### config.mk
export PLATFORM = asap7
export DESIGN_NAME = shift_add_multiplier
export DESIGN_NICKNAME = d
export VERILOG_FILES = /design/src/rtl/shift_add_multiplier.sv
export SDC_FILE = /design/constraint.sdc
export NUM_CORES = 1
export LEC_CHECK = 0
export BUFFER_PORTS_ARGS = -buffer_cell BUFx4_ASAP7_75t_R
export CORE_MARGIN = 1
export CORE_UTILIZATION = 35
export CORNER = TC
export CTS_BUF_LIST = BUFx8_ASAP7_75t_R BUFx16f_ASAP7_75t_R
export CTS_CLUSTER_SIZE = 28
export DETAILED_ROUTE_END_ITERATION = 16
export PLACE_DENSITY = 0.56
export SLEW_MARGIN = 30
export SYNTH_ARGS = -nofsm -noshare
export SYNTH_HDL_FRONTEND = slang
export SYNTH_SLANG_ARGS = --single-unit
### constraint.sdc
# times in ps, capacitances in fF
create_clock -name i_clk -period 580 [get_ports i_clk]
set_input_delay 87 -clock i_clk [delete_from_list [all_inputs] [get_ports i_clk]]
set_output_delay 87 -clock i_clk [all_outputs]
set_load 0.5 [all_outputs]
### src/rtl/shift_add_multiplier.sv
// shift_add_multiplier
//   Sequential unsigned N x N multiplier. The product is formed MSB-first:
//   each RUN cycle shifts one multiplier bit out of BQ and adds the
//   multiplicand into a left-shifting accumulator. A result takes N RUN
//   cycles and is then presented for one FIN cycle.
// Ports
//   i_clk    clock, rising edge
//   i_rst    synchronous reset, active high
//   i_start  request a multiply (accepted in IDLE or FIN only)
//   i_a      multiplicand, captured on accept
//   i_b      multiplier, captured on accept
//   o_p      product register, held until the next product completes
//   o_busy   high while in RUN
//   o_done   one-cycle pulse when o_p first shows a new product
module shift_add_multiplier #(
  parameter int N = 8
) (
  input  logic           i_clk,
  input  logic           i_rst,
  input  logic           i_start,
  input  logic [N-1:0]   i_a,
  input  logic [N-1:0]   i_b,
  output logic [2*N-1:0] o_p,
  output logic           o_busy,
  output logic           o_done
);

  localparam int CW = $clog2(N + 1);

  typedef enum logic [1:0] {S_IDLE, S_RUN, S_FIN} state_t;

  state_t           r_state, w_state_nxt;
  logic [N-1:0]     r_mc, r_bq;
  logic [2*N-1:0]   r_acc, r_p, w_acc_nxt;
  logic [CW-1:0]    r_cnt;
  logic             w_accept, w_last;

  // START is only looked at outside RUN, so a request can never disturb
  // an operation in progress.
  always_comb begin
    w_accept  = (r_state != S_RUN) && i_start;
    w_last    = (r_state == S_RUN) && (r_cnt == CW'(1));
    w_acc_nxt = {r_acc[2*N-2:0], 1'b0} + (r_bq[N-1] ? {{N{1'b0}}, r_mc} : {(2*N){1'b0}});
  end

  always_comb begin
    w_state_nxt = r_state;
    case (r_state)
      S_IDLE:  if (i_start) w_state_nxt = S_RUN;
      S_RUN:   if (w_last)  w_state_nxt = S_FIN;
      S_FIN:   w_state_nxt = i_start ? S_RUN : S_IDLE;
      default: w_state_nxt = S_IDLE;
    endcase
  end

  always_ff @(posedge i_clk) begin
    if (i_rst) r_state <= S_IDLE;
    else       r_state <= w_state_nxt;
  end

  always_ff @(posedge i_clk) begin
    if (i_rst) begin
      r_mc  <= '0;
      r_bq  <= '0;
      r_acc <= '0;
      r_cnt <= '0;
      r_p   <= '0;
    end else if (w_accept) begin
      // P is deliberately left alone: the old product stays visible
      // until the new final iteration overwrites it.
      r_mc  <= i_a;
      r_bq  <= i_b;
      r_acc <= '0;
      r_cnt <= CW'(N);
    end else if (r_state == S_RUN) begin
      r_acc <= w_acc_nxt;
      r_bq  <= {r_bq[N-2:0], 1'b0};
      r_cnt <= r_cnt - CW'(1);
      if (w_last) r_p <= w_acc_nxt;
    end
  end

  assign o_p    = r_p;
  assign o_busy = (r_state == S_RUN);
  assign o_done = (r_state == S_FIN);

endmodule

==> results of run 1 <==
[placed cells by master, fill, tap and decap left out, drive strengths merged, types with 2 or more instances in the layout]
cell,n
AO21,13
OA21,6
AND5,2
AO22,4
XNOR2,13
OR2,15
AOI21,6
NAND3,2
NOR2,14
OA211,29
OAI21,5
MAJ,3
OA33,3
BUF,46
NAND2,28
DFFHQN,53
INV,37
AO32,8
OR3,26
OR4,9
AND3,11
AND2,11
AO221,4
AOI211,9
[how the worst max path moves through the flow]
stage / startpoint / end
global placement: r_bq[7]$_SDFFE_PP0P_ / o_p[15]$_SDFFE_PP0P_
CTS: r_bq[7]$_SDFFE_PP0P_ / o_p[15]$_SDFFE_PP0P_
floorplan: r_bq[7]$_SDFFE_PP0P_ / o_p[15]$_SDFFE_PP0P_
detailed placement: r_bq[7]$_SDFFE_PP0P_ / o_p[15]$_SDFFE_PP0P_
finish: r_bq[7]$_SDFFE_PP0P_ / o_p[15]$_SDFFE_PP0P_
global route: r_bq[7]$_SDFFE_PP0P_ / o_p[15]$_SDFFE_PP0P_
[where the power goes]
group / total, mW / internal [mW] / switching [mW]
sequential: 0.122 / 0.115 / 0.00701
clock: 0.0724 / 0.0363 / 0.0361
combinational: 0.0386 / 0.0194 / 0.0192
total: 0.233 / 0.171 / 0.0623
[cells in the mapped netlist, drive strengths merged]
master	number
OA211	29
OR4	9
AOI211	9
OA22	1
AO221	4
INV	35
NAND3	2
AO22	4
AO32	8
AO211	1
AND3	11
XNOR2	13
AO21	13
OA33	3
NOR2	14
BUF	23
AOI21	6
AND2	11
OAI21	5
AND4	1
AND5	2
NAND2	28
OR3	26
OR5	1
OA21	6
XOR2	1
DFFHQN	53
MAJ	3
OR2	15
FA	1
[cell type report]
type                       instances  share of cell area (%)
clock buffer                       6                   2.136
clock inverter                     2                  0.2374
inverter                          35                   3.116
multi-input combinational        227                   50.12
sequential                        53                   31.45
tap                               80                   4.748
timing repair buffer              40                   8.190
[kinds of logic (layout without fill, tap and decap cells)]
kind of cell    count (synthesis)  after routing  share of synthesized area [%]
flops                          53             53                          35.52
compound gates                 89             89                          25.00
buf+inv                        58             83                          7.875
fa+ha+maj                       4              4                          1.374
xor+xnor                       14             14                          5.228
simple gates                  120            120                          25.00
[stage by stage]
stage | power, mW | cells | utilization [%] | setup slack (ps) | instance area [um2]
4_1_cts | 0.2354 | 443 | 41.10 | 175.6 | 49.13
3_5_place_dp | 0.1654 | 435 | 40.12 | 172.1 | 47.97
3_3_place_gp | 0.1652 | 435 | 40.12 | 176.8 | 47.97
5_1_grt | 0.2409 | 443 | 41.10 | 160.1 | 49.13
6_report | 0.2334 | 443 | 41.10 | 175.7 | 49.13
2_1_floorplan | 0.1586 | 338 | - | 159.5 | 43.51
[layer usage]
metal / track usage, % / up-vias
M1: - / 1234
M2: 14.11 / 1717
M3: 12.05 / 149
M4: 2.056 / 21
M5: 1.980 / 0
M6: 0 / 0
M7: 0 / -
[critical path: cells and delay by family (launching register included)]
family | cells | cell delay (ps)
adders and majority gates | 1 | 32
DFF | 1 | 74
AOI/OAI and AO/OA | 5 | 162
buffers and inverters | 2 | 74
and+or+nand+nor | 2 | 48
[sequential cells by signal, indices dropped and copies added (netlist names)]
| name | cells |
|---|---|
| o_p | 16 |
| r_cnt | 4 |
| r_acc | 15 |
| r_state | 2 |
| r_mc | 8 |
| r_bq | 8 |
==> impl_metrics.json, run 1 <==
{
  "synth-warning-count": 1,
  "wire_per_inst_um": 1.955,
  "final.min_clock_period_ps": 404.3,
  "io_pins": 37,
  "synth_area_leaders": "DFFHQNx1 36%, OA211x2 7.8%, NAND2x1 5.6%",
  "dieArea_um2": 172.9,
  "ant_nets": 0,
  "ir_worst_vdd_v": 0.002305,
  "path_max_fanout": 22,
  "die_y_um": 13.15,
  "drt-total-wl_um": 866,
  "fp-row-count": 40,
  "fill_cells": 604,
  "via_per_inst": 7.045,
  "port_buffers": 36,
  "top_layer": "M5",
  "synth.largest_area_cell": "DFFHQNx1",
  "final-seq-area_um2": 15.45,
  "reg2regPathDepth": 10,
  "drive_above_1_share_pct": 35.81,
  "cts-root-buf": "BUFx8",
  "rsz0062_at_grt": "no",
  "cp_slowest_cell": "DFFHQNx1",
  "cp_cell_sequence": "BUFx3 > OR2x2 > FAx1 > INVx1 > AO21x1 > AO221x1 > AO211x2 > AO21x2 > OA33x2 > NAND3x1",
  "route.vias.total": 3121,
  "drtIter0Drc": 109,
  "htree_levels": 2,
  "syn_inst": 338,
  "ys_types": 35,
  "cts_buffers": 5,
  "finalSetupViolations": 0,
  "cts.clk_slew.worst_paths_ps": 19,
  "finalHoldWorstSlack_ps": 57.04,
  "grt_pass1_vias": 2880,
  "grt_overflow": 0,
  "die_w_um": 13.15,
  "worst_pin_slew_ps": 155.8,
  "slew_violations": 0,
  "hold_buffers": 0,
  "crit_type": "reg -> reg",
  "min_path_cells": 1,
  "p_leak_nw": 44.69,
  "syn_nets": 358,
  "fin_tns_setup_ps": 0,
  "cts_tree": "done",
  "place_congestion": 0.5321,
  "startpoint_type": "flop",
  "area_delta_synth_final_pct": 12.93,
  "start_util_pct": 36.39,
  "ys_ff_latch": 53,
  "holdPathEnd": "r_bq[6]$_SDFFE_PP0P_",
  "wl_m2_um": 367,
  "cts_setup_buffers": 0,
  "slowest_delay_ps": 74,
  "antenna_cells": 0,
  "clk_latency_ps": 50,
  "min-delay-path-class": "reg -> reg",
  "r2r_slack_ps": 176,
  "max_freq_ghz": 2.474,
  "clock_path_buffers": 2,
  "yosysSeqAreaShare_pct": 35.52,
  "hold_viol": 0,
  "period_share_pct": 69.70,
  "wl_m4_um": 58,
  "hp-start": "r_bq[5]$_SDFFE_PP0P_",
  "timing.rr.start": "r_bq[7]$_SDFFE_PP0P_",
  "place_hpwl_um": 612.1,
  "drc": 0,
  "wl_m3_um": 416,
  "crit_arrival_ps": 443,
  "cap_violations": 0,
  "cp.required_ps": 619,
  "r2r_end": "o_p[15]$_SDFFE_PP0P_",
  "maxSlewHeadroom_pct": 51.31,
  "cp-end-kind": "flop",
  "grt_start_max_net_pins": 27,
  "clock-sinks": 53,
  "outcome": "completed",
  "nNetsFinal": 382,
  "firstDrtPassIters": 4,
  "synth_area_um2": 43.51,
  "cts-resized-gates": 0,
  "grt_util_all_layers_pct": 6.193,
  "synth_top_area_share_pct": 35.52,
  "p_per_area_nw_per_um2": 4749,
  "synth_area_per_cell_um2": 0.1287,
  "grt_pass1_wl_um": 1398,
  "core-area_um2": 119.6,
  "clock_skew_ps": 2.656,
  "multi_input_comb_area_um2": 24.63
}
(Power assumes the default switching activity.)
==> run 2: changes to the inputs <==
==> constraint.sdc (replaced) <==
# times in ps, capacitances in fF
create_clock -name i_clk -period 420 [get_ports i_clk]
set_input_delay 63 -clock i_clk [delete_from_list [all_inputs] [get_ports i_clk]]
set_output_delay 63 -clock i_clk [all_outputs]
set_load 0.5 [all_outputs]
==> run 2 against run 1 <==
  * Largest cell class unchanged
  * Worst setup slack lost 140 ps
  * Clock-buffer cell count shrank 1
  * Critical path type is now reg -> out
  * Final area grew 0.39%
  * First-iteration DRC count shrank 12%
  * Register-to-register slack lost 130 ps
  * Die area is the same
  * Sequential share of layout area shrank 0.12 points
  * Hold slack lost 7.1 ps
  * Critical path depth shrank 6
  * Combinational power grew 40%
==> impl_metrics.json, run 2 (synthesis results as in run 1) <==
{
  "outcome": "completed",
  "cp-end-kind": "output pin",
  "grt-busiest-layer": "M2",
  "cts-root-buf": "BUFx8",
  "area_delta_synth_final_pct": 13.37,
  "place_area_um2": 48.32,
  "max_freq_ghz": 2.627,
  "finalSetupViolations": 0,
  "nNetsFinal": 386,
  "maxSlewHeadroom_pct": 61.57,
  "slew_violations": 0,
  "p_leak_nw": 44.98,
  "ant_nets": 0,
  "dp_cells": 439,
  "dieArea_um2": 172.9,
  "wire_per_inst_um": 1.962,
  "largest_reg_flops": 16,
  "die_y_um": 13.15,
  "setup_ws_ps": 39.34,
  "drt-total-wl_um": 877,
  "cap_violations": 0,
  "startpoint_type": "flop",
  "cp.required_ps": 357,
  "m3_usage_pct": 12.72,
  "design_area_um2": 49.32,
  "finalHoldWorstSlack_ps": 49.97,
  "clock-sinks": 53,
  "antenna_cells": 0,
  "start_util_pct": 36.39,
  "cts_tree": "done",
  "cts_setup_buffers": 0,
  "via_per_inst": 6.884,
  "place_congestion": 0.5376,
  "route.vias.total": 3077,
  "crit_arrival_ps": 318,
  "drc": 0,
  "core-area_um2": 119.6,
  "crit_type": "reg -> out",
  "grt_use_m4_pct": 1.876,
  "min-delay-path-class": "in -> reg",
  "dp_slack_ps": 48.49,
  "worst_pin_slew_ps": 123.0,
  "firstDrtPassIters": 3,
  "fin_total_pwr_mw": 0.3143,
  "p_per_area_nw_per_um2": 6373,
  "clock_path_buffers": 2,
  "ir_worst_vdd_v": 0.003336,
  "io_pins": 37,
  "grt_pass1_vias": 3049,
  "mostFrequentLayoutCells": "53 x DFFHQNx1, 38 x INVx1, 36 x BUFx4",
  "drtIter0Drc": 96,
  "fill_cells": 626,
  "path_max_fanout": 14,
  "rsz0062_at_grt": "no",
  "final.min_clock_period_ps": 380.7,
  "layout.cells.non_filler": 447,
  "period_share_pct": 90.63,
  "cts.clk_slew.worst_paths_ps": 20,
  "cts-resized-gates": 0,
  "die_w_um": 13.15,
  "grt_start_max_net_pins": 27,
  "layout_commonest_cell": "DFFHQNx1",
  "clock_skew_ps": 3.408,
  "gr-usage-m2_pct": 14.20,
  "grt_util_all_layers_pct": 6.254,
  "clk_latency_ps": 51,
  "fin_tns_setup_ps": 0,
  "cts_buffers": 5,
  "fp-row-count": 40,
  "grt_overflow": 0,
  "hold_buffers": 0,
  "hold_viol": 0,
  "port_buffers": 36,
  "final_util_pct": 41.26,
  "grt_pass1_wl_um": 1450,
  "htree_levels": 2,
  "place_hpwl_um": 622.5,
  "drive_above_1_share_pct": 35.97
}
run 2: layout make-up:
| cell class | instances | area [um2] | area share [%] |
|---|---|---|---|
| Sequential cell | 53 | 15.45 | 31.33 |
| Multi-Input combinational cell | 227 | 24.63 | 49.93 |
| Inverter | 35 | 1.531 | 3.104 |
| Timing Repair Buffer | 44 | 4.374 | 8.868 |
| Tap cell | 80 | 2.333 | 4.730 |
| Clock buffer | 5 | 0.8748 | 1.774 |
| Clock inverter | 3 | 0.1312 | 0.2660 |
run 2: layer usage:
layer | share of wire [%] | wire length (um)
M7 | 0 | 0
M6 | 0 | 0
M5 | 2.2 | 19
M4 | 5.8 | 51
M3 | 50 | 435
M2 | 42 | 369
run 2: path summary, 6_finish.rpt:
path | endpoint | depth (start not counted) | slack (ps) | from
max | o_busy | 4 | 39 | r_state[0]$_SDFFE_PP0P_
min | r_mc[2]$_SDFFE_PP0P_ | 2 | 50 | i_a[2]
max reg2reg | o_p[15]$_SDFFE_PP0P_ | 9 | 50 | r_bq[7]$_SDFFE_PP0P_
min reg2reg | r_bq[6]$_SDFFE_PP0P_ | 1 | 56 | r_bq[5]$_SDFFE_PP0P_
run 2: power breakdown:
group | internal, mW | leakage (nW) | switching [mW]
sequential | 0.159 | 11.8 | 0.00979
clock | 0.0422 | 1.27 | 0.0488
combinational | 0.0277 | 31.9 | 0.0265
run 2: worst max-delay path: stages (launching register included):
cell and delay, ps:
DFFHQNx1 54, INVx1 24, NAND2x1 59, INVx1 77
BUFx4 53
